--- src/rtl/ili9341_init_seq.sv ---
// ILI9341 power-up sequencer: hardware reset handshake, settle wait, then a fixed
// command/data table streamed byte by byte to the SPI writer.
module ili9341_init_seq #(
    parameter int POST_RST_WAIT = 12_000_000,
    parameter int DLY_CYCLES    = 12_000_000,
    parameter int RST_TIMEOUT   = 50_000_000
) (
    input  logic       clk,
    input  logic       rst,
    input  logic       i_start,
    output logic       o_reset_ena,
    output logic       o_reset_val,
    input  logic       i_reset_sent,
    output logic       o_spi_valid,
    output logic [7:0] o_spi_data,
    output logic       o_spi_dc,
    input  logic       i_spi_ready,
    output logic       o_busy,
    output logic       o_done,
    output logic       o_error
);
    localparam int TW = $clog2(RST_TIMEOUT + 1);
    localparam int SW = $clog2(POST_RST_WAIT + 1);
    localparam int DW = $clog2(DLY_CYCLES + 1);
    localparam logic [TW-1:0] TMO_LAST    = TW'(RST_TIMEOUT - 1);
    localparam logic [SW-1:0] SETTLE_LAST = SW'(POST_RST_WAIT - 1);
    localparam logic [DW-1:0] DLY_LAST    = DW'(DLY_CYCLES - 1);

    typedef enum logic [2:0] {
        ST_IDLE     = 3'd0,
        ST_RST_REQ  = 3'd1,
        ST_RST_WAIT = 3'd2,
        ST_SETTLE   = 3'd3,
        ST_FETCH    = 3'd4,
        ST_SEND     = 3'd5,
        ST_DELAY    = 3'd6,
        ST_DONE     = 3'd7
    } state_t;

    typedef enum logic [1:0] {
        K_CMD = 2'd0,
        K_DAT = 2'd1,
        K_DLY = 2'd2,
        K_END = 2'd3
    } kind_t;

    // Init table entry: {kind, byte}
    function automatic logic [9:0] table_entry(input logic [2:0] idx);
        logic [9:0] e;
        case (idx)
            3'd0:    e = {K_CMD, 8'h11};
            3'd1:    e = {K_DLY, 8'h00};
            3'd2:    e = {K_CMD, 8'h3A};
            3'd3:    e = {K_DAT, 8'h55};
            3'd4:    e = {K_CMD, 8'h36};
            3'd5:    e = {K_DAT, 8'h48};
            3'd6:    e = {K_CMD, 8'h29};
            default: e = {K_END, 8'h00};
        endcase
        return e;
    endfunction

    state_t          state_r;
    logic [2:0]      idx_r;
    logic [TW-1:0]   tmo_cnt_r;
    logic [SW-1:0]   settle_cnt_r;
    logic [DW-1:0]   dly_cnt_r;
    logic [9:0]      entry_s;
    kind_t           kind_s;
    logic [7:0]      byte_s;

    // Decode the table entry addressed by the current index
    always_comb begin
        entry_s = table_entry(idx_r);
        kind_s  = kind_t'(entry_s[9:8]);
        byte_s  = entry_s[7:0];
    end

    // Sequencer state, counters and registered outputs
    always_ff @(posedge clk) begin
        if (rst) begin
            state_r      <= ST_IDLE;
            idx_r        <= 3'd0;
            tmo_cnt_r    <= '0;
            settle_cnt_r <= '0;
            dly_cnt_r    <= '0;
            o_reset_ena  <= 1'b0;
            o_reset_val  <= 1'b1;
            o_spi_valid  <= 1'b0;
            o_spi_data   <= 8'h00;
            o_spi_dc     <= 1'b0;
            o_busy       <= 1'b0;
            o_done       <= 1'b0;
            o_error      <= 1'b0;
        end else begin
            case (state_r)
                ST_IDLE, ST_DONE: begin
                    if (i_start) begin
                        state_r     <= ST_RST_REQ;
                        idx_r       <= 3'd0;
                        o_error     <= 1'b0;
                        o_done      <= 1'b0;
                        o_busy      <= 1'b1;
                        o_reset_ena <= 1'b1;
                        o_reset_val <= 1'b0;
                    end
                end
                ST_RST_REQ: begin
                    state_r     <= ST_RST_WAIT;
                    o_reset_ena <= 1'b0;
                    tmo_cnt_r   <= '0;
                end
                ST_RST_WAIT: begin
                    // A completion flag on the final count still wins over the timeout
                    if (i_reset_sent) begin
                        state_r      <= ST_SETTLE;
                        settle_cnt_r <= '0;
                        o_reset_val  <= 1'b1;
                    end else if (tmo_cnt_r == TMO_LAST) begin
                        state_r     <= ST_IDLE;
                        o_error     <= 1'b1;
                        o_busy      <= 1'b0;
                        o_reset_val <= 1'b1;
                    end else begin
                        tmo_cnt_r <= tmo_cnt_r + TW'(1);
                    end
                end
                ST_SETTLE: begin
                    if (settle_cnt_r == SETTLE_LAST) begin
                        state_r <= ST_FETCH;
                    end else begin
                        settle_cnt_r <= settle_cnt_r + SW'(1);
                    end
                end
                ST_FETCH: begin
                    case (kind_s)
                        K_CMD, K_DAT: begin
                            state_r     <= ST_SEND;
                            o_spi_valid <= 1'b1;
                            o_spi_data  <= byte_s;
                            o_spi_dc    <= (kind_s == K_DAT);
                        end
                        K_DLY: begin
                            state_r   <= ST_DELAY;
                            dly_cnt_r <= '0;
                        end
                        K_END: begin
                            state_r <= ST_DONE;
                            o_done  <= 1'b1;
                            o_busy  <= 1'b0;
                        end
                        default: begin
                            state_r <= ST_DONE;
                            o_done  <= 1'b1;
                            o_busy  <= 1'b0;
                        end
                    endcase
                end
                ST_SEND: begin
                    if (i_spi_ready) begin
                        state_r     <= ST_FETCH;
                        idx_r       <= idx_r + 3'd1;
                        o_spi_valid <= 1'b0;
                        o_spi_data  <= 8'h00;
                        o_spi_dc    <= 1'b0;
                    end
                end
                ST_DELAY: begin
                    if (dly_cnt_r == DLY_LAST) begin
                        state_r <= ST_FETCH;
                        idx_r   <= idx_r + 3'd1;
                    end else begin
                        dly_cnt_r <= dly_cnt_r + DW'(1);
                    end
                end
                default: begin
                    state_r     <= ST_IDLE;
                    o_reset_ena <= 1'b0;
                    o_reset_val <= 1'b1;
                    o_spi_valid <= 1'b0;
                    o_spi_data  <= 8'h00;
                    o_spi_dc    <= 1'b0;
                    o_busy      <= 1'b0;
                    o_done      <= 1'b0;
                end
            endcase
        end
    end
endmodule
--- config.mk ---
export PLATFORM = asap7
export DESIGN_NAME = ili9341_init_seq
export DESIGN_NICKNAME = d
export VERILOG_FILES = /design/src/rtl/ili9341_init_seq.sv
export SDC_FILE = /design/constraint.sdc
export NUM_CORES = 1
export LEC_CHECK = 0
export ABC_AREA = 0
export BUFFER_PORTS_ARGS = -buffer_cell BUFx2_ASAP7_75t_R
export CAP_MARGIN = 20
export CORE_MARGIN = 1.2
export CORE_UTILIZATION = 57
export CORNER = BC
export CTS_CLUSTER_DIAMETER = 40
export DETAILED_ROUTE_END_ITERATION = 7
export PLACE_DENSITY = 0.76
export SYNTH_ARGS = -nofsm -noshare
export SYNTH_HDL_FRONTEND = slang
export SYNTH_SLANG_ARGS = --single-unit
--- constraint.sdc ---
# times in ps, capacitances in fF
create_clock -name clk -period 740 [get_ports clk]
set_clock_uncertainty 20 [all_clocks]
set_input_delay 74 -clock clk [delete_from_list [all_inputs] [get_ports clk]]
set_output_delay 74 -clock clk [all_outputs]
set_load 1 [all_outputs]
==> summary.md, run 1 <==
| Metric | Value |
|---|---|
| Max Slew Vio Count | `0` |
| Post-route ant nets | `0` |
| Number of distinct library cells after synthesis | `37` |
| Arrival @ worst endpoint | `345 ps` |
| M4 usage | `2.43%` |
| FF+latch count, synth | `93` |
| Synth Net Count | `610` |
| GP Congestion | `0.548` |
| Seq/Total Area, Yosys | `36.0%` |
| # hold bufs at CTS | `0` |
| Crit end category | `flip-flop` |
| CTS clk-pin slew, worst paths | `23 ps` |
| Status | `finished clean` |
| Pin count of the biggest net entering global routing | `28` |
| Most frequent cells after synthesis | `93 x DFFHQNx1, 61 x INVx1, 49 x OR3x1` |
| Worst slew pin tran | `126 ps` |
| PD cells | `5740 nW/um2` |
| Vias/cell | `7.85` |
| GRT overflow | `0` |
| Endpoints failing hold | `0` |
| Share of layout cells above drive strength 1 | `25.6%` |
| Prevailing post-synth register cell | `DFFHQNx1` |
| Post-Layout Cell Count | `689` |
| Yosys Warn Count | `1` |
| Die extent in y | `13.9 um` |
| Post-Route Utilization | `60.7%` |
| Setup tns final | `0 ps` |
| Vias in the first global route | `4888` |
| Placed cell count | `673` |
| Synth Area per Inst | `0.124 um2` |
| Top-count cell post-synth | `DFFHQNx1` |
| GRT Total Usage | `8.73%` |
| CTS buffer count | `9` |
| Ant diodes | `0` |
| Die area | `193 um2` |
| RSZ-0062 raised after global routing | `no` |
| WL/cell | `1.96 um` |
| Post-synth ARST share | `0%` |
| Dpl hpwl | `945 um` |
| Fin crit share | `42.7%` |
| Setup Viol. Count Final | `0` |
| Yosys top cell area share | `36.0%` |
| Initial core utilization | `58.0%` |
| Crit-path max FO | `27` |
| First-pass GRT wire length | `2260 um` |
| Area growth, synth to finish | `4.61%` |
| CTS tree | `done` |
| Iteration-0 DRC Markers | `204` |
| Grt M3 use | `17.0%` |
| Die Span X | `13.9 um` |
| Final worst slack | `424 ps` |
| Core Rows | `42` |
| Min Clock Period, post-route | `316 ps` |
| Clock Sinks | `93` |
| Clock root cell | `BUFx4` |
| Worst VDD drop | `2.00 mV` |
| Mapped Area | `75.3 um2` |
| IO buf count | `18` |
| CTS H-tree depth | `3` |
| Max Cap Viol | `0` |
| DR DRC count | `0` |
| Skew-Pair Late Insertion Delay | `51 ps` |
| Initial DRT Pass Iterations | `4` |
| Total power | `0.452 mW` |
| WP data required | `769 ps` |
| Final wirelength | `1350 um` |
| Pre-CTS setup slack | `367 ps` |
| Slew margin rel. | `60.6%` |
| Min-delay worst type | `flip-flop to flip-flop` |
| Grt peak-use layer | `M2` |
| Layout net count | `605` |
| Vias post-DR | `5408` |
| Synth Instances | `605` |
| WS Path Type | `input port to flip-flop` |
| Ranking of synthesized cells by area | `DFFHQNx1 36%, OR3x1 5.7%, OAI21x1 5.6%` |
| Setup bufs post-CTS | `0` |
| GR Layer Usage M2 | `21.2%` |
| Setup crit start kind | `input port` |
| IO Pins | `20` |
| Synth area leader | `DFFHQNx1` |
| Cell leakage power | `49.3 nW` |
| Cts repair resizes | `0` |
| Clk buf depth | `2` |
| Core Area | `130 um2` |
| Fmax | `3170 MHz` |
## final timing paths
| kind | from | end | slack (ps) | cells after the start |
|---|---|---|---|---|
| setup / recovery | rst | dly_cnt_r[12] | 424 | 7 |
| setup reg to reg | tmo_cnt_r[3] | tmo_cnt_r[23] | 432 | 6 |
| hold / removal | dly_cnt_r[4] | dly_cnt_r[4] | 17 | 1 |
| hold reg to reg | dly_cnt_r[4] | dly_cnt_r[4] | 17 | 1 |
## cells in the final DEF (no fill, tap or decap), types with 11 or more instances in the layout
cell type / netlist / routed
OR5x1: 12 / 12
NOR2x1: 14 / 14
AND4x1: 11 / 11
AND2x2: 24 / 24
AND3x1: 31 / 31
NAND2x1: 27 / 27
OR3x1: 49 / 49
OA211x2: 31 / 31
OR4x1: 25 / 25
INVx1: 61 / 61
OR2x2: 21 / 21
AOI21x1: 17 / 17
DFFHQNx1: 93 / 93
OA21x2: 25 / 25
AO21x1: 41 / 41
BUFx2: 34 / 18
OAI21x1: 36 / 36
## critical path: stages
cell and delay (ps):
BUFx2 44, INVx1 71, BUFx3 44, AND2x2 25, AND2x2 28, AO21x1 23, OA211x2 26
## layer usage
metal / up-vias / routed length, um / part of all wire (%)
M4: 16 / 109 / 8.1
M6: 0 / 0 / 0
M3: 282 / 666 / 49
M5: 0 / 18 / 1.3
M7: - / 0 / 0
M2: 2946 / 559 / 41
M1: 2164 / - / -
## flip-flops by register name, summed over array words and instances, names as in the netlist
register / flops
settle_cnt_r: 24
o_reset_ena: 1
o_reset_val: 1
o_spi_valid: 1
dly_cnt_r: 24
tmo_cnt_r: 26
o_busy: 1
state_r: 3
idx_r: 3
o_done: 1
o_spi_data: 7
o_error: 1
## layout make-up
class | instances | area (um2)
inverter | 61 | 2.67
clock buffer | 14 | 1.97
clock inverter | 2 | 0.219
tie | 1 | 0.0437
multi-input combinational | 414 | 42.7
timing repair buffer | 20 | 1.60
fill | 670 | 51.0
tap | 84 | 2.45
sequential | 93 | 27.1
## cells by family (layout without fill, tap and decap cells)
logic type / after synthesis / in the layout / share of synthesized area, %
and+or+nand+nor: 235 / 235 / 29.8
AOI/OAI and AO/OA: 174 / 174 / 25.8
buffers and inverters: 97 / 97 / 7.22
DFF: 93 / 93 / 36.0
xor gates and xnor gates: 5 / 5 / 1.06
other: 1 / 1 / 0.0581
## per-stage QoR
step / cell area, um2 / hold slack [ps]
after CTS: 78.8 / 17.0
final: 78.8 / 17.3
after detailed placement: 76.6 / 16.1
after global routing: 78.8 / 17.8
after global placement: 76.4 / 16.0
after floorplan: 75.3 / 14.9
## where the power goes
| part | switching, mW | internal (mW) | leakage (nW) |
|---|---|---|---|
| registers | 0.00984 | 0.198 | 15.3 |
| logic | 0.0637 | 0.0423 | 32.2 |
| clock network | 0.0671 | 0.0710 | 1.86 |
(Power assumes the default switching activity.)
==> run 2: changes to the inputs <==
==> constraint.sdc (replaced) <==
# times in ps, capacitances in fF
create_clock -name clk -period 330 [get_ports clk]
set_clock_uncertainty 20 [all_clocks]
set_input_delay 33 -clock clk [delete_from_list [all_inputs] [get_ports clk]]
set_output_delay 33 -clock clk [all_outputs]
set_load 1 [all_outputs]
==> summary.md, run 2 (same netlist as run 1, synthesis figures left out) <==
| Metric | Value |
|---|---|
| IO buf count | `18 (unchanged)` |
| Clock root cell | `BUFx4 (unchanged)` |
| DR DRC count | `0 (unchanged)` |
| Status | `finished clean (unchanged)` |
| Cell family with most CP delay | `simple AND/OR/NAND/NOR gates (was buffers and inverters)` |
| Max Cap Viol | `0 (unchanged)` |
| Fin crit share | `90.7%` |
| M2 Wirelength | `558 um (was 559 um)` |
| Dpl hpwl | `951 um (was 945 um)` |
| Post-Layout Cell Count | `694 (was 689)` |
| Layout net count | `610 (was 605)` |
| Initial DRT Pass Iterations | `4 (unchanged)` |
| First-pass GRT wire length | `2250 um (was 2260 um)` |
| Clock Sinks | `93 (unchanged)` |
| CTS clk-pin slew, worst paths | `21 ps (was 23 ps)` |
| Skew-Pair Late Insertion Delay | `50 ps (was 51 ps)` |
| Hold WS | `1.97 ps (was 17.3 ps)` |
| Pin count of the biggest net entering global routing | `30 (was 28)` |
| Regs by FF count | `tmo_cnt_r x26, dly_cnt_r x24, settle_cnt_r x24 (unchanged)` |
| WL/cell | `1.95 um (was 1.96 um)` |
| Worst slew pin tran | `104 ps (was 126 ps)` |
| Vias post-DR | `5381 (was 5408)` |
| PD cells | `13700 nW/um2 (was 5740 nW/um2)` |
| Crit-path max FO | `8 (was 27)` |
| Endpoints failing hold | `0 (unchanged)` |
| WP data required | `348 ps (was 769 ps)` |
| IO Pins | `20 (unchanged)` |
| Setup tns final | `0 ps (unchanged)` |
| CTS buffer count | `9 (unchanged)` |
| Min Clock Period, post-route | `299 ps` |
| Fmax | `3340 MHz` |
| Area of the multi-input gates | `42.7 um2 (unchanged)` |
| Total power | `1.09 mW (was 0.452 mW)` |
| Post-route ant nets | `0 (unchanged)` |
| Commonest non-fill, non-tap cell in the layout | `DFFHQNx1 (unchanged)` |
| Bufs and invs on worst path | `0 (was 3)` |
| Iteration-0 DRC Markers | `121 (was 204)` |
| FF/Latch Area | `27.1 um2 (unchanged)` |
| Crit end category | `flip-flop (unchanged)` |
| Crit-path cells | `OR5x1 > OR5x1 > OR2x6 > OR4x2 > OR3x1 > AOI21x1 (was BUFx2 > INVx1 > BUFx3 > AND2x2 > AND2x2 > AO21x1 > OA211x2)` |
| Max Slew Vio Count | `0 (unchanged)` |
| WS Path Type | `flip-flop to flip-flop (was input port to flip-flop)` |
| GRT Total Usage | `8.69% (was 8.73%)` |
| Die extent in y | `13.9 um (unchanged)` |
| Setup Viol. Count Final | `0 (unchanged)` |
| Placed cell count | `677 (was 673)` |
| Die area | `193 um2 (unchanged)` |
| GP Congestion | `0.555 (was 0.548)` |
| Vias in the first global route | `4954 (was 4888)` |
| Worst VDD drop | `4.52 mV (was 2.00 mV)` |
| Vias/cell | `7.75 (was 7.85)` |
| Clk buf depth | `2 (unchanged)` |
| Min-delay worst type | `input port to flip-flop (was flip-flop to flip-flop)` |
| DR WL M3 | `665 um (was 666 um)` |
| Die Span X | `13.9 um (unchanged)` |
| CTS tree | `done (unchanged)` |
| Setup crit start kind | `flip-flop (was input port)` |
| Ant diodes | `0 (unchanged)` |
| RSZ-0062 raised after global routing | `no (unchanged)` |
| CP max stage cell | `OR5x1 (was INVx1)` |
| Slowest stage delay, CP | `57 ps (was 71 ps)` |
| GRT overflow | `0 (unchanged)` |
| Area growth, synth to finish | `5.94% (was 4.61%)` |
| M4 wire len | `105 um (was 109 um)` |
| Final wirelength | `1350 um (about the same)` |
| Cell leakage power | `50.3 nW (was 49.3 nW)` |
| Core Area | `130 um2 (unchanged)` |
| CTS H-tree depth | `3 (unchanged)` |
| Commonest non-fill, non-tap cells in the layout | `93 x DFFHQNx1, 61 x INVx1, 49 x OR3x1 (unchanged)` |
| Core Rows | `42 (unchanged)` |
| Share of layout cells above drive strength 1 | `26.2% (was 25.6%)` |
| Fillers | `683 (was 670)` |
| Arrival @ worst endpoint | `317 ps (was 345 ps)` |
| Largest register by flop count | `tmo_cnt_r (unchanged)` |
| Flip-flop count of the largest register after layout | `26 (unchanged)` |
| Initial core utilization | `58.0% (unchanged)` |
| Most frequent CP cell | `OR5x1 (was AND2x2)` |
| Slew margin rel. | `67.3% (was 60.6%)` |
[run 2: changes by cell type in the layout (fill, tap and decap cells not counted), sizes merged]
cell	previous run	this run
BUF	34	40
INV	63	62
[run 2: what timing repair did]
| item | 4_1_cts | 5_1_grt |
|---|---|---|
| endpoints found under the hold margin | 1 | 0 |
| setup endpoints to repair | 0 | 0 |
| hold buffers | 1 | 0 |
| gates resized for setup | 0 | 0 |
| setup buffers | 0 | 0 |
[run 2: per-stage QoR]
step           cell area (um2)  setup slack (ps)  util [%]
3_3_place_gp              76.8              38.5      59.2
5_1_grt                   79.8              25.4      61.5
3_5_place_dp              76.8              35.7      59.2
2_1_floorplan             75.3              55.7         -
4_1_cts                   79.8              33.2      61.5
6_report                  79.8              30.7      61.5
[run 2: final cells by class]
cell class,instances,share of cell area [%]
Sequential cell,93,34.0
Clock inverter,1,0.0914
Timing Repair Buffer,25,2.39
Multi-Input combinational cell,414,53.5
Inverter,61,3.34
Clock buffer,15,3.53
Tap cell,84,3.07
Tie cell,1,0.0548
[run 2: per-layer routing]
layer,track usage [%],vias to the layer above,part of all wire [%]
M2,20.8,2940,41
M6,0,0,0
M1,-,2174,-
M3,17.3,234,49
M5,2.39,0,1.8
M7,0,-,0
M4,1.82,33,7.8
[run 2: where the power goes]
part | switching (mW) | internal [mW] | total [mW]
sequential | 0.0123 | 0.444 | 0.456
combinational | 0.154 | 0.0958 | 0.250
clock | 0.151 | 0.235 | 0.386
[run 2: final timing paths]
check,cells past startpoint,from,to,slack (ps)
worst max register to register,6,tmo_cnt_r[3],tmo_cnt_r[23],31
worst max-delay path,6,tmo_cnt_r[3],tmo_cnt_r[23],31
worst min-delay path,3,rst,dly_cnt_r[1],2
worst min register to register,1,dly_cnt_r[4],dly_cnt_r[4],18
[run 2: worst register-to-register path: stages (launching register included)]
cell      delay, ps
DFFHQNx1         52
OR5x1            55
OR5x1            59
OR2x6            30
OR4x2            39
OR3x1            25
AOI21x1           9
==> run 3: changes to the inputs <==
==> constraint.sdc (replaced) <==
# times in ps, capacitances in fF
create_clock -name clk -period 280 [get_ports clk]
set_clock_uncertainty 20 [all_clocks]
set_input_delay 28 -clock clk [delete_from_list [all_inputs] [get_ports clk]]
set_output_delay 28 -clock clk [all_outputs]
set_load 1 [all_outputs]
==> summary.md, run 3 (same netlist as run 1, synthesis figures left out) <==
| Metric | Value |
|---|---|
| Status | `finished clean (unchanged)` |
| Area after DPL | `78.9 um2 (was 76.8 um2)` |
| Post-Layout Cell Count | `718 (was 694)` |
| Setup bufs post-CTS | `0 (unchanged)` |
| CTS H-tree depth | `3 (unchanged)` |
| Final wirelength | `1350 um (about the same)` |
| CP max stage cell | `OR5x2 (was OR5x1)` |
| Placed cell count | `699 (was 677)` |
| Finished Cell Area | `80.9 um2 (was 79.8 um2)` |
| Vias/cell | `7.75 (about the same)` |
| Worst slew pin tran | `71.0 ps (was 104 ps)` |
| Hold Crit Depth | `5 (was 3)` |
| CTS buffer count | `9 (unchanged)` |
| Setup crit start kind | `flip-flop (unchanged)` |
| Setup tns final | `0 ps (unchanged)` |
| Slowest stage delay, CP | `50 ps (was 57 ps)` |
| Max Cap Viol | `0 (unchanged)` |
| WP data required | `302 ps (was 348 ps)` |
| R2R depth | `6 (unchanged)` |
| Ant diodes | `0 (unchanged)` |
| Flop pwr share | `46.3% (was 41.8%)` |
| Clock Sinks | `93 (unchanged)` |
| Die extent in y | `13.9 um (unchanged)` |
| First-pass GRT wire length | `2260 um (was 2250 um)` |
| Share of layout cells above drive strength 1 | `29.2% (was 26.2%)` |
| Largest register by flop count | `tmo_cnt_r (unchanged)` |
| Crit-path cells | `OR5x2 > OR4x1 > OR4x1 > OR4x1 > XOR2x2 > AND2x2 (was OR5x1 > OR5x1 > OR2x6 > OR4x2 > OR3x1 > AOI21x1)` |
| Clk buf depth | `2 (unchanged)` |
| Regs by FF count | `tmo_cnt_r x26, dly_cnt_r x24, settle_cnt_r x24 (unchanged)` |
| Fmax | `3640 MHz (was 3340 MHz)` |
| WL/cell | `1.88 um (was 1.95 um)` |
| Pin count of the biggest net entering global routing | `30 (unchanged)` |
| Min Clock Period, post-route | `275 ps (was 299 ps)` |
| Cell leakage power | `52.8 nW (was 50.3 nW)` |
| Slew margin rel. | `77.8% (was 67.3%)` |
| CTS tree | `done (unchanged)` |
| Post-route ant nets | `0 (unchanged)` |
| Bufs and invs on worst path | `0 (unchanged)` |
| Crit end category | `flip-flop (unchanged)` |
| Sw power | `0.369 mW (was 0.318 mW)` |
| GRT Total Usage | `8.68% (was 8.69%)` |
| Core Area | `130 um2 (unchanged)` |
| RSZ-0062 raised after global routing | `no (unchanged)` |
| GRT overflow | `0 (unchanged)` |
| IO buf count | `18 (unchanged)` |
| Fillers | `657 (was 683)` |
| Vias in the first global route | `5062 (was 4954)` |
| Final worst slack | `4.96 ps (was 30.7 ps)` |
| Commonest non-fill, non-tap cells in the layout | `93 x DFFHQNx1, 61 x INVx1, 49 x OR3x1 (unchanged)` |
| Vias post-DR | `5564 (was 5381)` |
| Setup Viol. Count Final | `0 (unchanged)` |
| Clock power share | `27.4% (was 35.3%)` |
| Pre-CTS setup slack | `2.58 ps (was 35.7 ps)` |
| DR DRC count | `0 (unchanged)` |
| Layout net count | `634 (was 610)` |
| Crit-path max FO | `7 (was 8)` |
| Commonest non-fill, non-tap cell in the layout | `DFFHQNx1 (unchanged)` |
| Combinational share of power | `26.3% (was 22.9%)` |
| Cell family with most CP delay | `simple AND/OR/NAND/NOR gates (unchanged)` |
| M4 wire len | `110 um (was 105 um)` |
| Endpoints failing hold | `0 (unchanged)` |
| Flip-flop count of the largest register after layout | `26 (unchanged)` |
| Iteration-0 DRC Markers | `136 (was 121)` |
| WS Path Type | `flip-flop to flip-flop (unchanged)` |
| Clock root cell | `BUFx4 (unchanged)` |
| M2 Wirelength | `560 um (was 558 um)` |
| Area growth, synth to finish | `7.47% (was 5.94%)` |
| Core Rows | `42 (unchanged)` |
| Most frequent CP cell | `OR4x1 (was OR5x1)` |
| Min-delay worst type | `input port to flip-flop (unchanged)` |
| Skew-Pair Late Insertion Delay | `49 ps (was 50 ps)` |
| Die Span X | `13.9 um (unchanged)` |
| DR WL M3 | `651 um (was 665 um)` |
| Dpl hpwl | `972 um (was 951 um)` |
| Initial core utilization | `58.0% (unchanged)` |
| CP Depth | `6 (unchanged)` |
| Worst VDD drop | `5.05 mV (was 4.52 mV)` |
| Arrival @ worst endpoint | `297 ps (was 317 ps)` |
| Max Slew Vio Count | `0 (unchanged)` |
| Die area | `193 um2 (unchanged)` |
| Sw frac | `31.6% (was 29.1%)` |
| Fin crit share | `98.2% (was 90.7%)` |
| P_int | `0.799 mW (was 0.775 mW)` |
| Total power | `1.17 mW (was 1.09 mW)` |
| CTS clk-pin slew, worst paths | `20 ps (was 21 ps)` |
| Initial DRT Pass Iterations | `4 (unchanged)` |
| PD cells | `14400 nW/um2 (was 13700 nW/um2)` |
| GP Congestion | `0.543 (was 0.555)` |
| IO Pins | `20 (unchanged)` |
## run 3: changes by cell type in the layout (fill, tap and decap cells not counted), moves of 2 or more
cell and delta:
BUFx2 +3, BUFx3 +20, BUFx6f +2, BUFx24 -3
## run 3: path summary, 6_finish.rpt
path	end	slack (ps)	startpoint
hold / removal	state_r[0]	4	i_spi_ready
setup reg to reg	settle_cnt_r[23]	5	settle_cnt_r[2]
hold reg to reg	dly_cnt_r[4]	17	dly_cnt_r[4]
setup / recovery	settle_cnt_r[23]	5	settle_cnt_r[2]
## run 3: power by group through the flow
| stage | Sequential, mW | Combinational [mW] | Clock [mW] |
|---|---|---|---|
| floorplan | 0.555 | 0.268 | 0 |
| global placement | 0.561 | 0.301 | 0 |
| detailed placement | 0.561 | 0.305 | 0 |
| CTS | 0.541 | 0.307 | 0.324 |
| global route | 0.541 | 0.320 | 0.338 |
| finish | 0.541 | 0.308 | 0.319 |
## run 3: cell type report
| type | count | area, um2 | area share, % |
|---|---|---|---|
| Tap cell | 84 | 2.45 | 3.03 |
| Timing Repair Buffer | 49 | 4.10 | 5.06 |
| Tie cell | 1 | 0.0437 | 0.0540 |
| Clock inverter | 2 | 0.146 | 0.180 |
| Multi-Input combinational cell | 414 | 42.7 | 52.8 |
| Sequential cell | 93 | 27.1 | 33.5 |
| Inverter | 61 | 2.67 | 3.30 |
| Clock buffer | 14 | 1.69 | 2.09 |
## run 3: stage by stage
step                hold slack (ps)  util [%]
global route                   2.60      62.4
CTS                            2.11      62.3
global placement               16.6      60.8
finish                         4.24      62.4
floorplan                      14.9         -
detailed placement             17.4      60.8
## run 3: worst reg2reg max path, delay by kind of cell, from the launching register on
kind             cells  stage delay (ps)
flip-flops           1               48
AND/OR/NAND/NOR      5              175
XOR/XNOR             1               26
## run 3: layer usage
layer / GRT usage (%) / share of wire, %
M3: 17.0 / 48
M7: 0 / 0
M2: 21.0 / 42
M4: 1.74 / 8.2
M5: 2.52 / 1.9
M6: 0 / 0
## run 3: timing repair
action,CTS,global route
hold buffers,3,0
endpoints found under the hold margin,15,0
setup endpoints to repair,0,1
gates resized for setup,0,1
